This design was run with a modified .lib file in place of the original IHP SG13G2 PDK's. Gate delays, capacitances and power were changed (see the excerpt below), so these are not the results of the original IHP SG13G2. The PDK's .lef, .gds and wire RC files are unchanged.

--- config.mk ---
export PLATFORM = ihp-sg13g2
export DESIGN_NAME = scan_mem_ctrl
export DESIGN_NICKNAME = d
export VERILOG_FILES = /design/src/rtl/scan_mem_pkg.sv /design/src/rtl/scan_shift_reg.sv /design/src/rtl/scan_mem_ctrl.sv
export SDC_FILE = /design/constraint.sdc
export NUM_CORES = 1
export LEC_CHECK = 0
export BUFFER_PORTS_ARGS = -buffer_cell sg13g2_buf_2
export CAP_MARGIN = 20
export CORE_ASPECT_RATIO = 0.8
export CORE_UTILIZATION = 51
export CTS_CLUSTER_DIAMETER = 60
export DETAILED_ROUTE_END_ITERATION = 8
export HOLD_SLACK_MARGIN = 0.05
export LIB_FILES = /design/modified/sg13g2_stdcell_typ_1p20V_25C.lib
export PLACE_DENSITY = 0.78
export REMOVE_ABC_BUFFERS = 1
export SYNTH_ARGS = -nofsm -noshare
export SYNTH_HDL_FRONTEND = slang
export SYNTH_SLANG_ARGS = --single-unit
export TNS_END_PERCENT = 30
--- constraint.sdc ---
create_clock -name clk -period 1.15 [get_ports clk]
set_input_delay 0.23 -clock clk [delete_from_list [all_inputs] [get_ports clk]]
set_output_delay 0.23 -clock clk [all_outputs]
set_load 0.02 [all_outputs]
--- src/rtl/scan_mem_pkg.sv ---
// Shared types and frame field offsets for the scan-driven SRAM access controller.
package scan_mem_pkg;

  typedef enum logic [1:0] {
    OP_NOP  = 2'b00,
    OP_WR   = 2'b01,
    OP_RD   = 2'b10,
    OP_RSVD = 2'b11
  } op_e;

  typedef enum logic [1:0] {
    IDLE = 2'b00,
    REQ  = 2'b01,
    DONE = 2'b10
  } state_e;

  localparam logic [1:0] ST_OK  = 2'b01;
  localparam logic [1:0] ST_TMO = 2'b10;
  localparam logic [1:0] ST_ERR = 2'b11;

  localparam int OP_LSB   = 0;
  localparam int ID_BIT   = 2;
  localparam int SEG_LSB  = 3;
  localparam int ADDR_LSB = 5;
  localparam int DATA_LSB = 16;

endpackage

--- src/rtl/scan_shift_reg.sv ---
// Frame register: LSB-first serial shift, or a masked parallel load of selected fields.
module scan_shift_reg #(
  parameter int FW = 48
) (
  input  logic          clk,
  input  logic          rst,
  input  logic          shift_en,
  input  logic          scan_in,
  input  logic          load_en,
  input  logic [FW-1:0] load_mask,
  input  logic [FW-1:0] load_val,
  output logic [FW-1:0] sr
);

  // NOTE: sequential state is always written with <= so every flop samples pre-edge values.
  always_ff @(posedge clk) begin
    if (rst) begin
      sr <= '0;
    end else if (shift_en) begin
      sr <= {scan_in, sr[FW-1:1]};
    end else if (load_en) begin
      sr <= (sr & ~load_mask) | (load_val & load_mask);
    end
  end

endmodule

--- src/rtl/scan_mem_ctrl.sv ---
// Executes one scanned-in read/write frame against the SRAM request port and
// loads status (and read data) back into the frame register for shift-out.
module scan_mem_ctrl
  import scan_mem_pkg::*;
#(
  parameter int WIDTH   = 32,
  parameter int ADDR_W  = 11,
  parameter int TIMEOUT = 15
) (
  input  logic              clk,
  input  logic              rst,
  input  logic              scan_en,
  input  logic              scan_in,
  output logic              scan_out,
  input  logic              update,
  output logic              busy,
  output logic              done,
  output logic              mem_cen,
  output logic              mem_wen,
  output logic              mem_ren,
  output logic [ADDR_W-1:0] mem_addr,
  output logic [WIDTH-1:0]  mem_wdata,
  output logic [1:0]        mem_seg_id,
  output logic              mem_id_sel,
  input  logic [WIDTH-1:0]  mem_rdata,
  input  logic              mem_ready
);

  localparam int FW    = DATA_LSB + WIDTH;
  localparam int CNT_W = $clog2(TIMEOUT + 1);

  state_e           state, state_nxt;
  logic [CNT_W-1:0] cnt;
  logic [FW-1:0]    sr, load_mask, load_val;
  logic             shift_en, load_en, is_wr, start, is_access, tmo;
  op_e              op;

  assign op        = op_e'(sr[OP_LSB +: 2]);
  assign start     = (state == IDLE) && !scan_en && update;
  assign is_access = (op == OP_WR) || (op == OP_RD);
  assign tmo       = (cnt == CNT_W'(TIMEOUT - 1));
  assign shift_en  = (state == IDLE) && scan_en;

  scan_shift_reg #(.FW(FW)) u_sr (
    .clk       (clk),
    .rst       (rst),
    .shift_en  (shift_en),
    .scan_in   (scan_in),
    .load_en   (load_en),
    .load_mask (load_mask),
    .load_val  (load_val),
    .sr        (sr)
  );

  always_ff @(posedge clk) begin
    if (rst) begin
      state      <= IDLE;
      cnt        <= '0;
      is_wr      <= 1'b0;
      mem_addr   <= '0;
      mem_wdata  <= '0;
      mem_seg_id <= '0;
      mem_id_sel <= 1'b0;
    end else begin
      state <= state_nxt;
      if (start && is_access) begin
        cnt        <= '0;
        is_wr      <= (op == OP_WR);
        mem_addr   <= sr[ADDR_LSB +: ADDR_W];
        mem_wdata  <= sr[DATA_LSB +: WIDTH];
        mem_seg_id <= sr[SEG_LSB +: 2];
        mem_id_sel <= sr[ID_BIT];
      end else if (state == REQ && !mem_ready && cnt < CNT_W'(TIMEOUT)) begin
        cnt <= cnt + 1'b1;
      end
    end
  end

  // NOTE: every output of this block gets a default first, so no path can infer a latch.
  always_comb begin
    state_nxt = state;
    load_en   = 1'b0;
    load_mask = '0;
    load_val  = '0;
    case (state)
      IDLE: begin
        if (start) begin
          if (is_access) begin
            state_nxt = REQ;
          end else if (op == OP_RSVD) begin
            state_nxt              = DONE;
            load_en                = 1'b1;
            load_mask[OP_LSB +: 2] = 2'b11;
            load_val[OP_LSB +: 2]  = ST_ERR;
          end
        end
      end
      REQ: begin
        if (mem_ready) begin
          state_nxt              = DONE;
          load_en                = 1'b1;
          load_mask[OP_LSB +: 2] = 2'b11;
          load_val[OP_LSB +: 2]  = ST_OK;
          if (!is_wr) begin
            load_mask[DATA_LSB +: WIDTH] = '1;
            load_val[DATA_LSB +: WIDTH]  = mem_rdata;
          end
        end else if (tmo) begin
          // Ready on the final count is handled above, so it wins over timeout.
          state_nxt              = DONE;
          load_en                = 1'b1;
          load_mask[OP_LSB +: 2] = 2'b11;
          load_val[OP_LSB +: 2]  = ST_TMO;
        end
      end
      DONE:    state_nxt = IDLE;
      default: state_nxt = IDLE;
    endcase
  end

  assign mem_cen  = (state == REQ);
  assign mem_wen  = mem_cen && is_wr;
  assign mem_ren  = mem_cen && !is_wr;
  assign busy     = (state != IDLE);
  assign done     = (state == DONE);
  assign scan_out = sr[0];

endmodule
--- ihp-sg13g2_excerpts/config.mk ---
# Some lines of ihp-sg13g2/config.mk
# The design's config.mk overrides what is set with ?=.
export DONT_USE_CELLS += \
sg13g2_lgcp_1 \
sg13g2_sighold \
sg13g2_slgcp_1 \
sg13g2_dfrbp_2
export CORE_MARGIN ?= 17.5
export PLACE_DENSITY ?= 0.65
export MIN_ROUTING_LAYER    ?= Metal2
export MAX_ROUTING_LAYER    ?= Metal5
--- ihp-sg13g2_excerpts/tech.lef ---
# Some lines of ihp-sg13g2/lef/sg13g2_tech.lef
LAYER Metal1
  TYPE ROUTING ;
  DIRECTION HORIZONTAL ;
  PITCH 0.42 ;
  WIDTH 0.16 ;
END Metal1
LAYER Metal2
  TYPE ROUTING ;
  DIRECTION VERTICAL ;
  PITCH 0.48 ;
  WIDTH 0.20 ;
END Metal2
LAYER Metal3
  TYPE ROUTING ;
  DIRECTION HORIZONTAL ;
  PITCH 0.42 ;
  WIDTH 0.20 ;
END Metal3
LAYER Metal4
  TYPE ROUTING ;
  DIRECTION VERTICAL ;
  PITCH 0.48 ;
  WIDTH 0.20 ;
END Metal4
LAYER Metal5
  TYPE ROUTING ;
  DIRECTION HORIZONTAL ;
  PITCH 0.42 ;
  WIDTH 0.20 ;
END Metal5
# Some lines of ihp-sg13g2/lef/sg13g2_stdcell.lef
SITE CoreSite
  CLASS CORE ;
  SIZE 0.48 BY 3.78 ;
END CoreSite
--- ihp-sg13g2_excerpts/setRC.tcl ---
# Some lines of ihp-sg13g2/setRC.tcl
# Resistance in kohm and capacitance in pF, per um of wire. Final timing uses extracted values instead.
set_layer_rc -layer Metal2 -resistance 2.53519E-03 -capacitance 1.69121E-04
set_layer_rc -layer Metal3 -resistance 1.54329E-03 -capacitance 1.82832E-04
set_layer_rc -layer Metal4 -resistance 6.31424E-04 -capacitance 1.66454E-04
set_layer_rc -layer Metal5 -resistance 6.84051E-04 -capacitance 8.57431E-05
set_wire_rc -signal -resistance 2.07259E-03 -capacitance 1.73072E-04
set_wire_rc -clock -resistance 2.48603E-03 -capacitance 1.44812E-04
--- ihp-sg13g2_excerpts/modified/cells.lib ---
/* modified .lib (not the original values) */
/* Excerpt of the modified library that the flow read. Cells: for some kinds of gate, the type with
   the most total area after synthesis of run 1. Some cells of the worst setup path after synthesis
   of run 1 are included. Some of that path's arcs have their delay table, with only the index
   points near the path's slews and loads. Further tables are examples, with their first few index
   points only. Other cells, attributes and tables are omitted. */
/* /design/modified/sg13g2_stdcell_typ_1p20V_25C.lib (modified) */
library (sg13g2_stdcell_typ_1p20V_25C) {
  delay_model : table_lookup;
  capacitive_load_unit (1,pf);
  leakage_power_unit : "1pW";
  time_unit : "1ns";
  voltage_unit : "1V";
  nom_voltage : 1.2;
  power_lut_template (POWER_7x7ds1) {
    variable_1 : input_transition_time;
    variable_2 : total_output_net_capacitance;
  }
  lu_table_template (TIMING_DELAY_7x7ds1) {
    variable_1 : input_net_transition;
    variable_2 : total_output_net_capacitance;
  }
  power_lut_template (passive_POWER_7x1ds1) {
    variable_1 : input_transition_time;
  }
  cell (sg13g2_a21oi_1) {
    area : 9.072;
    cell_leakage_power : 108.753;
    pin (Y) {
      direction : "output";
      function : "!((A1*A2)+B1)";
      internal_power () {
        related_pin : "B1";
        rise_power (POWER_7x7ds1) {
          index_1 ("0.0186, 0.0966");
          index_2 ("0.001, 0.0234, 0.039");
          values ( \
            "0.00244731, 0.00293559, 0.00289055", \
            "0.00238244, 0.00266401, 0.00271643" \
          );
        }
      }
    }
    pin (A1) {
      direction : "input";
      capacitance : 0.00331531;
    }
    pin (A2) {
      direction : "input";
      capacitance : 0.00335444;
    }
    pin (B1) {
      direction : "input";
      capacitance : 0.00316612;
    }
  }
  cell (sg13g2_a21oi_2) {
    area : 14.5152;
    pin (Y) {
      direction : "output";
      function : "!((A1*A2)+B1)";
      timing () {
        related_pin : "A1";
        timing_sense : negative_unate;
        timing_type : combinational;
        cell_rise (TIMING_DELAY_7x7ds1) {
          index_1 ("0.0186, 0.0966, 0.174");
          index_2 ("0.001, 0.0468, 0.078");
          values ( \
            "0.0478119, 0.199942, 0.301282", \
            "0.0753736, 0.2362, 0.338055", \
            "0.0898684, 0.266584, 0.36972" \
          );
        }
      }
    }
    pin (A1) {
      direction : "input";
      capacitance : 0.00639434;
    }
    pin (A2) {
      direction : "input";
      capacitance : 0.00668831;
    }
    pin (B1) {
      direction : "input";
      capacitance : 0.00620412;
    }
  }
  cell (sg13g2_and2_1) {
    area : 9.072;
    cell_leakage_power : 77.0616;
    pin (X) {
      direction : "output";
      function : "(A*B)";
      timing () {
        related_pin : "A";
        timing_sense : positive_unate;
        timing_type : combinational;
        cell_rise (TIMING_DELAY_7x7ds1) {
          index_1 ("0.0186, 0.0966");
          index_2 ("0.001, 0.0234");
          values ( \
            "0.0888387, 0.18101", \
            "0.131973, 0.225448" \
          );
        }
      }
    }
    pin (A) {
      direction : "input";
      capacitance : 0.00289852;
    }
    pin (B) {
      direction : "input";
      capacitance : 0.00289118;
    }
  }
  cell (sg13g2_buf_1) {
    area : 7.2576;
    cell_leakage_power : 101.492;
    pin (X) {
      direction : "output";
      function : "A";
    }
    pin (A) {
      direction : "input";
      capacitance : 0.00183335;
    }
  }
  cell (sg13g2_buf_16) {
    area : 45.36;
    pin (X) {
      direction : "output";
      function : "A";
      timing () {
        related_pin : "A";
        timing_sense : positive_unate;
        timing_type : combinational;
        cell_rise (TIMING_DELAY_7x7ds1) {
          index_1 ("0.0186, 0.0966, 0.174");
          index_2 ("0.001, 0.3744");
          values ( \
            "0.0430966, 0.100055", \
            "0.0720797, 0.129958", \
            "0.09088, 0.15031" \
          );
        }
      }
    }
    pin (A) {
      direction : "input";
      capacitance : 0.0138104;
    }
  }
  cell (sg13g2_dfrbpq_1) {
    area : 48.9888;
    cell_leakage_power : 362.466;
    pin (Q) {
      direction : "output";
      function : "IQ";
      timing () {
        related_pin : "CLK";
        timing_sense : non_unate;
        timing_type : rising_edge;
        cell_rise (TIMING_DELAY_7x7ds1) {
          index_1 ("0.0186, 0.0966");
          index_2 ("0.0234, 0.039");
          values ( \
            "0.257005, 0.307252", \
            "0.301254, 0.351635" \
          );
        }
      }
    }
    pin (CLK) {
      direction : "input";
      capacitance : 0.0034621;
      internal_power () {
        rise_power (passive_POWER_7x1ds1) {
          index_1 ("0.0186, 0.0966");
          values ( \
            "0.00872697, 0.0084218" \
          );
        }
      }
    }
    pin (D) {
      direction : "input";
      capacitance : 0.00177452;
    }
    pin (RESET_B) {
      direction : "input";
      capacitance : 0.00635832;
    }
    ff (IQ,IQN) {
      clear : "RESET_B'";
      clocked_on : "CLK";
      next_state : "D";
    }
  }
  cell (sg13g2_inv_1) {
    area : 5.4432;
    cell_leakage_power : 42.2121;
    pin (Y) {
      direction : "output";
      function : "!(A)";
      timing () {
        related_pin : "A";
        timing_sense : negative_unate;
        timing_type : combinational;
        cell_rise (TIMING_DELAY_7x7ds1) {
          index_1 ("0.0186, 0.0966, 0.174");
          index_2 ("0.001, 0.0234");
          values ( \
            "0.0238551, 0.0984804", \
            "0.0462067, 0.14776", \
            "0.0573728, 0.186795" \
          );
        }
      }
    }
    pin (A) {
      direction : "input";
      capacitance : 0.00295347;
    }
  }
  cell (sg13g2_nand2_1) {
    area : 7.2576;
    cell_leakage_power : 56.8719;
    pin (Y) {
      direction : "output";
      function : "!(A*B)";
      internal_power () {
        related_pin : "B";
        rise_power (POWER_7x7ds1) {
          index_1 ("0.0186, 0.0966, 0.174");
          index_2 ("0.001, 0.0234, 0.039");
          values ( \
            "0.00141943, 0.00152679, 0.00150883", \
            "0.00130842, 0.00142773, 0.00143152", \
            "0.00139308, 0.00138286, 0.00140986" \
          );
        }
      }
    }
    pin (A) {
      direction : "input";
      capacitance : 0.00274163;
    }
    pin (B) {
      direction : "input";
      capacitance : 0.00282921;
    }
  }
  cell (sg13g2_nand2_2) {
    area : 10.8864;
    pin (Y) {
      direction : "output";
      function : "!(A*B)";
      timing () {
        related_pin : "B";
        timing_sense : negative_unate;
        timing_type : combinational;
        cell_fall (TIMING_DELAY_7x7ds1) {
          index_1 ("0.0186, 0.0966");
          index_2 ("0.001, 0.0468");
          values ( \
            "0.0379, 0.150499", \
            "0.0648117, 0.192273" \
          );
        }
      }
    }
    pin (A) {
      direction : "input";
      capacitance : 0.00531204;
    }
    pin (B) {
      direction : "input";
      capacitance : 0.00542747;
    }
  }
  cell (sg13g2_nor2b_1) {
    area : 9.072;
    cell_leakage_power : 136.771;
    pin (Y) {
      direction : "output";
      function : "!(A+!B_N)";
    }
    pin (A) {
      direction : "input";
      capacitance : 0.00283578;
    }
    pin (B_N) {
      direction : "input";
      capacitance : 0.00219795;
    }
  }
  cell (sg13g2_nor4_2) {
    area : 21.7728;
    pin (Y) {
      direction : "output";
      function : "!(A+B+C+D)";
      timing () {
        related_pin : "C";
        timing_sense : negative_unate;
        timing_type : combinational;
        cell_rise (TIMING_DELAY_7x7ds1) {
          index_1 ("0.0186, 0.0966");
          index_2 ("0.001, 0.0468, 0.078");
          values ( \
            "0.119851, 0.480123, 0.721742", \
            "0.150866, 0.514344, 0.756694" \
          );
        }
      }
    }
    pin (A) {
      direction : "input";
      capacitance : 0.00558611;
    }
    pin (B) {
      direction : "input";
      capacitance : 0.00554565;
    }
    pin (C) {
      direction : "input";
      capacitance : 0.0055019;
    }
    pin (D) {
      direction : "input";
      capacitance : 0.00536795;
    }
  }
  cell (sg13g2_o21ai_1) {
    area : 9.072;
    cell_leakage_power : 98.7792;
    pin (Y) {
      direction : "output";
      function : "!((A1+A2)*B1)";
      timing () {
        related_pin : "A1";
        timing_sense : negative_unate;
        timing_type : combinational;
        cell_rise (TIMING_DELAY_7x7ds1) {
          index_1 ("0.0186, 0.0966");
          index_2 ("0.001, 0.0234");
          values ( \
            "0.0655047, 0.219154", \
            "0.0934413, 0.250911" \
          );
        }
      }
    }
    pin (A1) {
      direction : "input";
      capacitance : 0.00289953;
    }
    pin (A2) {
      direction : "input";
      capacitance : 0.00287292;
    }
    pin (B1) {
      direction : "input";
      capacitance : 0.00276028;
    }
  }
  cell (sg13g2_tiehi) {
    area : 7.2576;
    cell_leakage_power : 38.9043;
    pin (L_HI) {
      direction : "output";
      function : "1";
    }
  }
  cell (sg13g2_xnor2_1) {
    area : 14.5152;
    cell_leakage_power : 103.227;
    pin (Y) {
      direction : "output";
      function : "!(A^B)";
      timing () {
        related_pin : "A";
        timing_sense : non_unate;
        timing_type : combinational;
        cell_fall (TIMING_DELAY_7x7ds1) {
          index_1 ("0.0186, 0.0966");
          index_2 ("0.001, 0.0234, 0.039");
          values ( \
            "0.0547424, 0.162387, 0.235457", \
            "0.0871868, 0.204002, 0.277744" \
          );
        }
      }
    }
    pin (A) {
      direction : "input";
      capacitance : 0.00624019;
    }
    pin (B) {
      direction : "input";
      capacitance : 0.00564802;
    }
  }
}
(results with the modified .lib)
---- The excerpt's cells in the synthesized netlist of run 1 ----
cells by type
  cell type                      count  area of all instances (sq um)
  dfrbpq_1                       101    4,947.9
  nand2_1                        113    820.1
  a21oi_1                        87     789.3
  o21ai_1                        70     635.0
  buf_1                          37     268.5
  a21oi_2                        10     145.2
  buf_16                         3      136.1
  nand2_2                        10     108.9
  nor2b_1                        6      54.4
  and2_1                         5      45.4
  inv_1                          6      32.7
  nor4_2                         1      21.8
  xnor2_1                        1      14.5
  tiehi                          1      7.3
  types not in the excerpt (17)  74     883.5
  total                          525    8,910.4

---- Slew, load and delay along the worst setup path after synthesis of run 1 ----
Ideal clock, no wire load.
launch
  kind .................................... flip-flop to flip-flop
  launch clock arrival .................... 0.0000 ns
arcs
  cell type  pins    edge in and out  input transition (ns)  load capacitance (pF)  cell delay (ns)  arrival at the output (ns)
  dfrbpq_1   CLK->Q  rise->rise       0.0000                 0.0340                 0.2807           0.2807
  buf_16     A->X    rise->rise       0.1690                 0.0178                 0.0924           0.3731
  xnor2_1    A->Y    rise->fall       0.0200                 0.0105                 0.1010           0.4741
  nor4_2     C->Y    fall->rise       0.0917                 0.0282                 0.3648           0.8389
  buf_8      A->X    rise->rise       0.3875                 0.0405                 0.1389           0.9778
  buf_16     A->X    rise->rise       0.0376                 0.0566                 0.0587           1.0365
  nand2_2    B->Y    rise->fall       0.0221                 0.0064                 0.0526           1.0891
  a21oi_2    A1->Y   fall->rise       0.0455                 0.0018                 0.0599           1.1490
end of the path
  arrival ................................. 1.1490 ns
  required time ........................... 1.0018 ns
  path slack .............................. -0.1472 ns

(results with the modified .lib)
==> run_results.csv, run 1 <==
group,metric,value,unit
outcome,outcome,"complete, but fails checks",
outcome,failed_checks,"fanout limit",
sta,pins_over_their_fanout_limit,1,
global_routing,via_count_of_the_first_global_routing_pass,4358,
clock_tree,clock_tree.htree_level_count,4,
synthesis,netlist.top_cell.by_area,"sg13g2_dfrbpq_1",
layout,final_common_cell,"sg13g2_buf_2",
detailed_routing,post-route-drc-count,0,
critical_path,cp.arrival,1140,ps
layout,finalNetCount,819,
detailed_routing,metal4RoutedLength,422,um
critical_path,worstPathRequired,1160,ps
power,power.static_leakage,0.280,uW
power,vdd_ir_drop_max,0.0126,V
layout,layout-drive-gt1-share,24.3,%
sta,worst-slew-pin-transition,181,ps
global_routing,globalRouteOverflowTotal,0,
layout,layout.area.seq,4950,um^2
worst_hold_path,worst_hold_path.num_cells,2,
synthesis,synth.cell_area,8910,um^2
clock_tree,post_cts_hold_buffer_count,0,
sta,hold_violations,0,
synthesis,synthCells,525,
layout,antenna_diode_instance_count,0,
synthesis,yosys_warnings,1,
clock_tree,clkLatencyLatePin,200,ps
floorplanning,floorplan.die.width,183,um
sta,final-setup-viol-count,0,
placement,dp.final_hpwl,13.6,mm
detailed_routing,drt_pass1_iterations,4,
clock_tree,cts.sink_count,101,
detailed_routing,drtAntennaViolNets,0,
layout,post-route-util,70.1,%
detailed_routing,route.layer.metal2.wl,9.52,mm
detailed_routing,postRouteWirelength,17.7,mm
sta,final.period_utilization,98.2,%
detailed_routing,detailroute.via_count,4330,
critical_path,worst_reg_to_reg_path_cell_count,6,
power,pwr_density_cell,632,nW/um^2
placement,post-place-ws,-27.5,ps
worst_hold_path,hold_path_class,"primary input to flop",
sta,maxSlewViolCount,0,
floorplanning,floorplan.tapcells,0,
global_routing,grt_start_max_net_pins,17,
layout,final_design_area_no_fill,11700,um^2
floorplanning,floorplan.die_area,28000,um^2
detailed_routing,wl_metal3,7.73,mm
detailed_routing,post_drt_via_cell_ratio,5.48,
floorplanning,row_count,30,
sta,max_slew_margin,92.8,%
synthesis,synth_top_area_share,55.5,%
sta,max_freq,0.885,GHz
clock_tree,tritoncts,"done",
global_routing,grt.total_usage,8.51,%
global_routing,wire_length_of_the_first_global_routing_pass,27.6,mm
layout,final.fill_count,801,
detailed_routing,topRoutingLayerUsed,"Metal4",
synthesis,register_bit_total_from_synthesis,101,
floorplanning,ioPinCount,90,
global_routing,antenna_violations_before_repair,0,
critical_path,crit_path_start_kind,"flop",
sta,min_clock_period_post_route,1130,ps
detailed_routing,wl_per_cell,22.4,um
sta,final.setup_skew,7.42,ps
sta,setup_slack,20.7,ps
synthesis,synth_area_per_cell,17.0,um^2
clock_tree,clkSlewWorstSetupHoldPaths,20,ps
critical_path,path_max_fanout,4,
critical_path,criticalPathCategory,"flop to flop",
floorplanning,die_h,153,um
layout,commonest_non_fill_non_tap_cells_in_the_layout,"sg13g2_buf_2 (116), sg13g2_nand2_1 (109), sg13g2_tiehi (101)",
clock_tree,cts-root-buf,"sg13g2_buf_8",
synthesis,synth.lib_cells_used.distinct,31,
sta,grt_setup_unrepaired,"true",
floorplanning,core_region_area,16700,um^2
clock_tree,cts_made_buffers,17,
placement,detailed_place.area,10600,um^2
floorplanning,floorplan.initialDensity,53.3,%
clock_tree,clk_path_buf_depth,2,
detailed_routing,drt_first_iter_violations,257,
placement,numPortBuffers,89,
synthesis,sequential_fraction_of_the_synthesis_area,55.5,%
layout,multi_input_area,3410,um^2
critical_path,cp-end-kind,"flop",
placement,globalplace.congestion,0.506,
job,drv.max_cap_violation_count,0,
layout,layout-area-overhead-vs-synth,31.5,%
synthesis,synth.top_cells.by_area,"sg13g2_dfrbpq_1 (56%), sg13g2_nand2_1 (9.2%), sg13g2_a21oi_1 (8.9%), sg13g2_o21ai_1 (7.1%), sg13g2_nand3b_1 (4.7%)",
[metrics by stage]
| step | power, uW | TNS [ps] | hold WS [ps] | instances |
|---|---|---|---|---|
| after global routing | 7640 | -284 | 186 | 790 |
| after CTS | 7430 | -37.0 | 184 | 782 |
| final | 7400 | 0 | 192 | 790 |
| after detailed placement | 4340 | -143 | 339 | 751 |
| after global placement | 4330 | -253 | 336 | 751 |
| after floorplan | 4150 | -112500 | 288 | 573 |
[report_power, final]
| part | internal, uW | total [uW] | switching, uW |
|---|---|---|---|
| Sequential | 3860 | 3910 | 50.6 |
| Clock | 1980 | 3060 | 1080 |
| Combinational | 154 | 432 | 278 |
| Total | 5990 | 7400 | 1410 |
[state kept, by name (all words and copies together), names as in the netlist]
name / flops
u_sr.sr: 48
mem_wdata: 32
mem_addr: 11
cnt: 4
mem_seg_id: 2
state: 2
is_wr: 1
mem_id_sel: 1
[cell families (layout without fill, tap and decap cells)]
group | count (synthesis) | count (layout) | synth area share [%]
AO/OA/AOI/OAI | 171 | 171 | 18.2
XOR/XNOR | 1 | 1 | 0.163
buffers and inverters | 59 | 224 | 6.86
flip-flops | 101 | 101 | 55.5
other | 1 | 101 | 0.0815
AND/OR/NAND/NOR | 192 | 192 | 19.2
[cells in the mapped netlist]
library cell / n
sg13g2_and3_1: 1
sg13g2_xnor2_1: 1
sg13g2_a21o_1: 1
sg13g2_nor2b_1: 6
sg13g2_nand3_1: 3
sg13g2_buf_16: 3
sg13g2_buf_2: 8
sg13g2_nand3b_1: 33
sg13g2_nor4_2: 1
sg13g2_tiehi: 1
sg13g2_a22oi_1: 2
sg13g2_nor2_1: 5
sg13g2_nand2b_1: 3
sg13g2_a21oi_2: 10
sg13g2_inv_1: 6
sg13g2_nor3_1: 3
sg13g2_and4_1: 2
sg13g2_a21oi_1: 87
sg13g2_nor4_1: 3
sg13g2_inv_2: 1
sg13g2_dfrbpq_1: 101
sg13g2_a221oi_1: 1
sg13g2_nand2_1: 113
sg13g2_nand4_1: 2
sg13g2_nor3_2: 1
sg13g2_nand2_2: 10
sg13g2_nor2_2: 1
sg13g2_o21ai_1: 70
sg13g2_buf_1: 37
sg13g2_buf_8: 4
sg13g2_and2_1: 5
[layer usage]
metal / up-vias / track usage (%)
Metal5: - / 0
Metal4: 0 / 0.0801
Metal3: 98 / 13.4
Metal2: 1945 / 21.5
Metal1: 2287 / -
[cell type report]
class / instances / share of cell area [%]
flip-flops and latches: 101 / 42.2
multi-input cells: 364 / 29.1
inverters: 7 / 0.372
tie cells: 101 / 6.26
repair buffers: 189 / 14.3
clock buffers: 28 / 7.76
[path summary, 6_finish.rpt]
kind	startpoint	end	slack, ps
min reg2reg	mem_wdata[16]	mem_wdata[16]	340
max	state[1]	cnt[2]	20
min	rst	mem_wdata[1]	190
max reg2reg	state[1]	cnt[2]	20
[critical path: stages, from the launching register on]
cell             delay, ps
sg13g2_dfrbpq_2        210
sg13g2_nand2b_2        150
sg13g2_buf_1           100
sg13g2_nor3_2          130
sg13g2_buf_1           110
sg13g2_a21oi_1          80
sg13g2_nor4_1          160
[timing repair]
item / 4_1_cts / 5_1_grt
setup buffers: 3 / 8
setup endpoints to repair: 52 / 89
pin swaps: 2 / 3
resized for setup: 1 / 43
hold endpoints to repair: 0 / 0
(Power assumes the default switching activity.)
==> run 2: changes to the inputs <==
Settings changed: CELL_PAD_IN_SITES_DETAIL_PLACEMENT from default to 1, CELL_PAD_IN_SITES_GLOBAL_PLACEMENT from default to 1, CORE_UTILIZATION 51 to 41, PLACE_DENSITY 0.78 to default, PLACE_DENSITY_LB_ADDON from default to 0.1.
(results with the modified .lib)
==> run_results.csv, run 2 (same netlist as run 1, synthesis figures left out) <==
group,metric,value,unit
outcome,outcome,"complete, but fails checks",
outcome,failed_checks,"fanout limit",
critical_path,cp_cell_sequence,"nand2b_2 -> buf_2 -> nor3_2 -> buf_1 -> and4_1 -> nor4_2",
critical_path,cp-end-kind,"flop",
power,pwr_density_cell,616,nW/um^2
detailed_routing,drtAntennaViolNets,0,
detailed_routing,postRouteWirelength,19.7,mm
floorplanning,floorplan.die_area,33300,um^2
clock_tree,clock_tree.htree_level_count,4,
sta,min_clock_period_post_route,1140,ps
power,vdd_ir_drop_max,0.00917,V
floorplanning,floorplan.tapcells,0,
floorplanning,floorplan.initialDensity,42.2,%
layout,top_regs,"u_sr.sr: 48 flops, mem_wdata: 32 flops, mem_addr: 11 flops",
sta,whs,218,ps
floorplanning,core_region_area,21100,um^2
clock_tree,tritoncts,"done",
job,drv.max_cap_violation_count,0,
global_routing,grt_start_max_net_pins,17,
sta,grt_setup_unrepaired,"true",
detailed_routing,wl_per_cell,24.9,um
worst_hold_path,min-delay-start,"rst",
placement,globalplace.congestion,0.500,
layout,final_design_area_no_fill,12100,um^2
layout,commonest_non_fill_non_tap_cells_in_the_layout,"sg13g2_buf_2 (111), sg13g2_tiehi (101), sg13g2_dfrbpq_1 (96)",
placement,dp.final_hpwl,15.1,mm
critical_path,critPathBufInv,2,
clock_tree,post_cts_hold_buffer_count,0,
clock_tree,clkLatencyLatePin,200,ps
critical_path,criticalPathCategory,"flop to flop",
sta,pins_over_their_fanout_limit,1,
clock_tree,cts-root-buf,"sg13g2_buf_8",
clock_tree,clk_path_buf_depth,2,
floorplanning,row_count,34,
sta,final.period_utilization,99.4,%
sta,final-setup-viol-count,0,
power,power.static_leakage,0.403,uW
layout,antenna_diode_instance_count,0,
critical_path,cell_type_of_the_slowest_stage_on_the_worst_timing_path,"sg13g2_and4_1",
layout,largest_register_ff_count,48,
layout,post-route-util,57.5,%
floorplanning,floorplan.die.width,200,um
floorplanning,die_h,167,um
clock_tree,clkSlewWorstSetupHoldPaths,20,ps
global_routing,via_count_of_the_first_global_routing_pass,4547,
critical_path,critPathTopFamily,"simple AND/OR/NAND/NOR gates",
global_routing,globalRouteOverflowTotal,0,
critical_path,crit_path_max_incr_delay,240,ps
sta,hold_violations,0,
sta,worst-slew-pin-transition,225,ps
layout,final_common_cell,"sg13g2_buf_2",
clock_tree,cts.sink_count,101,
worst_hold_path,worst_hold_path.num_cells,2,
placement,detailed_place.area,10500,um^2
global_routing,grt.total_usage,7.94,%
sta,max_freq,0.875,GHz
detailed_routing,detailroute.via_count,4215,
worst_hold_path,hold_path_class,"primary input to flop",
layout,layout-area-overhead-vs-synth,36.0,%
sta,final.setup_skew,3.06,ps
clock_tree,cts_made_buffers,17,
critical_path,cp.arrival,1200,ps
critical_path,worst_reg_to_reg_path_cell_count,6,
floorplanning,ioPinCount,90,
layout,finalNetCount,822,
critical_path,crit_path_start_kind,"flop",
critical_path,path_max_fanout,4,
critical_path,r2r_setup_slack,7,ps
sta,max_slew_margin,91.0,%
detailed_routing,drt_pass1_iterations,4,
global_routing,wire_length_of_the_first_global_routing_pass,30.6,mm
placement,post-place-ws,-142,ps
critical_path,worst_r2r_endpoint,"cnt[2]",
global_routing,antenna_violations_before_repair,0,
critical_path,critical_path.reg2reg.startpoint,"state[1]",
layout,layout-drive-gt1-share,30.4,%
layout,regMostFlops,"u_sr.sr",
detailed_routing,post-route-drc-count,0,
sta,setup_slack,6.58,ps
detailed_routing,drt_first_iter_violations,158,
critical_path,worstPathRequired,1210,ps
critical_path,timing.critical_path.from,"state[1]",
placement,numPortBuffers,89,
worst_hold_path,hold_path_end,"mem_wdata[6]",
sta,maxSlewViolCount,0,
detailed_routing,post_drt_via_cell_ratio,5.32,
[run 2: worst max path at each step]
stage                    endpoint  depth (start not counted)
finish                     cnt[2]                          6
global route        mem_wdata[29]                          8
CTS                       mem_cen                          5
detailed placement  mem_wdata[25]                          7
global placement     mem_wdata[5]                          7
floorplan                  cnt[1]                          3
[run 2: area by class of cell]
type	count	area, um^2
Tie cell	101	733
Inverter	7	43.5
Multi-Input combinational cell	364	3590
Fill cell	1393	8980
Timing Repair Buffer	192	1890
Clock buffer	28	909
Sequential cell	101	4960
[run 2: report_power, final]
part / internal, uW / switching [uW] / total [uW]
clock network: 1980 / 1100 / 3080
logic: 174 / 296 / 470
registers: 3870 / 55.1 / 3920
[run 2: repair_timing]
action / in CTS / in global routing
endpoints found under the setup margin: 55 / 82
resized for setup: 22 / 88
hold endpoints to repair: 0 / 0
setup buffers: 4 / 13
pin swaps: 3 / 21
[run 2: layer usage]
metal,vias up,track usage (%),routed length (um)
Metal5,-,0,0
Metal2,1891,20.9,11600
Metal3,36,11.8,7950
Metal4,0,0,183
Metal1,2288,-,-
[run 2: metrics by stage]
stage / TNS, ps / total power, uW / std cells
final: 0 / 7470 / 793
after global routing: -642 / 7730 / 793
after CTS: -6.52 / 7470 / 780
after detailed placement: -3720 / 4350 / 748
after global placement: -4340 / 4330 / 748
after floorplan: -112500 / 4150 / 573
[run 2: worst reg2reg max path, stage by stage, from the launching register on]
cell and delay (ps):
sg13g2_dfrbpq_2 220, sg13g2_nand2b_2 160, sg13g2_buf_2 90, sg13g2_nor3_2 140
sg13g2_buf_1 80, sg13g2_and4_1 240, sg13g2_nor4_2 70
==> run 3: changes to the inputs <==
Settings changed: CTS_CLUSTER_DIAMETER 60 to default, PLACE_DENSITY from default to 0.79, PLACE_DENSITY_LB_ADDON 0.1 to default, SETUP_SLACK_MARGIN from default to 0.1.
(results with the modified .lib)
==> run_results.csv, run 3 (same netlist as run 1, synthesis figures left out) <==
group,metric,value,unit
outcome,outcome,"complete, but fails checks",
outcome,failed_checks,"fanout limit, setup timing",
placement,numPortBuffers,89,
floorplanning,die_h,167,um
global_routing,grt.total_usage,8.55,%
sta,final.setup_skew,15.9,ps
power,p_int,6080,uW
placement,dp.final_hpwl,15.5,mm
floorplanning,floorplan.initialDensity,42.2,%
layout,layout.area.seq,4960,um^2
layout,largest_register_ff_count,48,
layout,antenna_diode_instance_count,0,
layout,multi_input_area,3690,um^2
critical_path,r2r_setup_slack,-20,ps
global_routing,globalRouteOverflowTotal,0,
sta,hold_violations,0,
detailed_routing,postRouteWirelength,22.3,mm
critical_path,worstPathRequired,1210,ps
power,vdd_ir_drop_max,0.00553,V
critical_path,worst_r2r_endpoint,"state[0]",
floorplanning,row_count,34,
floorplanning,ioPinCount,90,
layout,commonest_non_fill_non_tap_cells_in_the_layout,"sg13g2_buf_2 (114), sg13g2_tiehi (101), sg13g2_dfrbpq_1 (97)",
detailed_routing,wl_per_cell,27.2,um
sta,pins_over_their_fanout_limit,1,
placement,detailed_place.area,10600,um^2
clock_tree,post_cts_hold_buffer_count,0,
power,share_clk_of_total_power,40.8,%
layout,top_regs,"u_sr.sr: 48 flops, mem_wdata: 32 flops, mem_addr: 11 flops",
critical_path,crit_path_start_kind,"flop",
floorplanning,floorplan.die.width,200,um
clock_tree,clock_tree.htree_level_count,4,
sta,maxSlewViolCount,0,
power,sequentialPowerShare,51.6,%
detailed_routing,metal4RoutedLength,415,um
critical_path,cp.arrival,1230,ps
layout,layout-drive-gt1-share,35.9,%
detailed_routing,route.layer.metal2.wl,12.8,mm
critical_path,timing.critical_path.from,"u_sr.sr[0]",
layout,finalNetCount,849,
sta,max_freq,0.853,GHz
sta,min_clock_period_post_route,1170,ps
sta,max_slew_margin,91.0,%
layout,regMostFlops,"u_sr.sr",
power,switching_share,20.0,%
layout,final_design_area_no_fill,13100,um^2
critical_path,path_max_fanout,2,
critical_path,critPathCapture,"state[0]",
sta,worst-slew-pin-transition,227,ps
detailed_routing,post_drt_via_cell_ratio,5.58,
power,design_power_total,7600,uW
clock_tree,clkLatencyLatePin,210,ps
detailed_routing,post-route-drc-count,0,
power,power.static_leakage,0.383,uW
critical_path,worst_reg_to_reg_path_cell_count,11,
layout,layout-area-overhead-vs-synth,47.2,%
sta,setup_slack,-21.7,ps
clock_tree,cts.sink_count,101,
placement,place_inst,752,
placement,globalplace.congestion,0.508,
clock_tree,clk_path_buf_depth,2,
layout,final_common_cell,"sg13g2_buf_2",
floorplanning,floorplan.tapcells,0,
sta,whs,189,ps
sta,timing.setup.tns,-21.7,ps
power,pwr_density_cell,579,nW/um^2
layout,final.fill_count,1334,
floorplanning,floorplan.die_area,33300,um^2
detailed_routing,wl_metal3,9.10,mm
detailed_routing,drt_first_iter_violations,315,
layout,final_cells,820,
clock_tree,clkSlewWorstSetupHoldPaths,20,ps
clock_tree,cts-root-buf,"sg13g2_buf_8",
clock_tree,tritoncts,"done",
global_routing,antenna_violations_before_repair,0,
power,net-switching-power,1520,uW
global_routing,via_count_of_the_first_global_routing_pass,4834,
clock_tree,cts_made_buffers,17,
critical_path,cp-end-kind,"flop",
sta,final.period_utilization,102,%
global_routing,grt_start_max_net_pins,17,
detailed_routing,drt_pass1_iterations,4,
floorplanning,core_region_area,21100,um^2
power,comb_power_share,7.6,%
detailed_routing,drtAntennaViolNets,0,
sta,grt_setup_unrepaired,"true",
detailed_routing,detailroute.via_count,4579,
worst_hold_path,hold_path_class,"primary input to flop",
critical_path,criticalPathCategory,"flop to flop",
sta,final-setup-viol-count,1,
job,drv.max_cap_violation_count,0,
critical_path,critical_path.reg2reg.startpoint,"u_sr.sr[0]",
global_routing,wire_length_of_the_first_global_routing_pass,33.0,mm
-- run 3: worst min-delay path by stage --
stage | from | to | slack (ps) | depth (start not counted)
6_report | rst | u_sr.sr[3] | 190 | 2
2_1_floorplan | rst | mem_addr[10] | 290 | 1
3_3_place_gp | mem_addr[0] | mem_addr[0] | 330 | 2
4_1_cts | rst | u_sr.sr[3] | 190 | 2
5_1_grt | rst | u_sr.sr[3] | 160 | 2
3_5_place_dp | mem_wdata[28] | mem_wdata[28] | 340 | 2
-- run 3: power by group through the flow --
stage	logic (uW)	registers [uW]	clock network [uW]
floorplan	216	3930	0
detailed placement	411	3940	0
finish	575	3920	3100
global route	632	3930	3290
global placement	395	3940	0
CTS	454	3920	3150
-- run 3: area by class of cell --
type / instances / area share, %
Timing Repair Buffer: 219 / 21.3
Clock buffer: 28 / 6.93
Multi-Input combinational cell: 364 / 28.1
Sequential cell: 101 / 37.8
Tie cell: 101 / 5.59
Inverter: 7 / 0.304
-- run 3: metal layers --
| layer | global-route usage (%) | part of all wire (%) | vias to the layer above |
|---|---|---|---|
| Metal5 | 0 | 0 | - |
| Metal4 | 0.0782 | 1.9 | 0 |
| Metal3 | 12.9 | 41 | 68 |
| Metal2 | 22.0 | 57 | 2166 |
| Metal1 | - | - | 2345 |
-- run 3: what timing repair did --
| item | CTS | global route |
|---|---|---|
| gates cloned | 0 | 0 |
| setup endpoints to repair | 100 | 100 |
| setup buffers | 17 | 23 |
| gates resized for setup | 63 | 137 |
| pin swaps | 19 | 79 |
-- run 3: metrics by stage --
stage	worst slack, ps	utilization [%]
after floorplan	-1340	-
after global placement	-24.9	50.1
after detailed placement	-84.3	50.1
after CTS	39.4	57.0
after global routing	-96.7	62.2
final	-21.7	62.2
-- run 3: worst max-delay path, stage by stage, from the launching register on --
cell and delay (ps):
sg13g2_dfrbpq_2 210, sg13g2_xnor2_1 140, sg13g2_buf_2 80, sg13g2_buf_1 50
sg13g2_buf_1 50, sg13g2_buf_1 50, sg13g2_buf_1 40, sg13g2_buf_1 50
sg13g2_buf_2 60, sg13g2_nor3_2 120, sg13g2_a21oi_1 80, sg13g2_nor2b_1 90
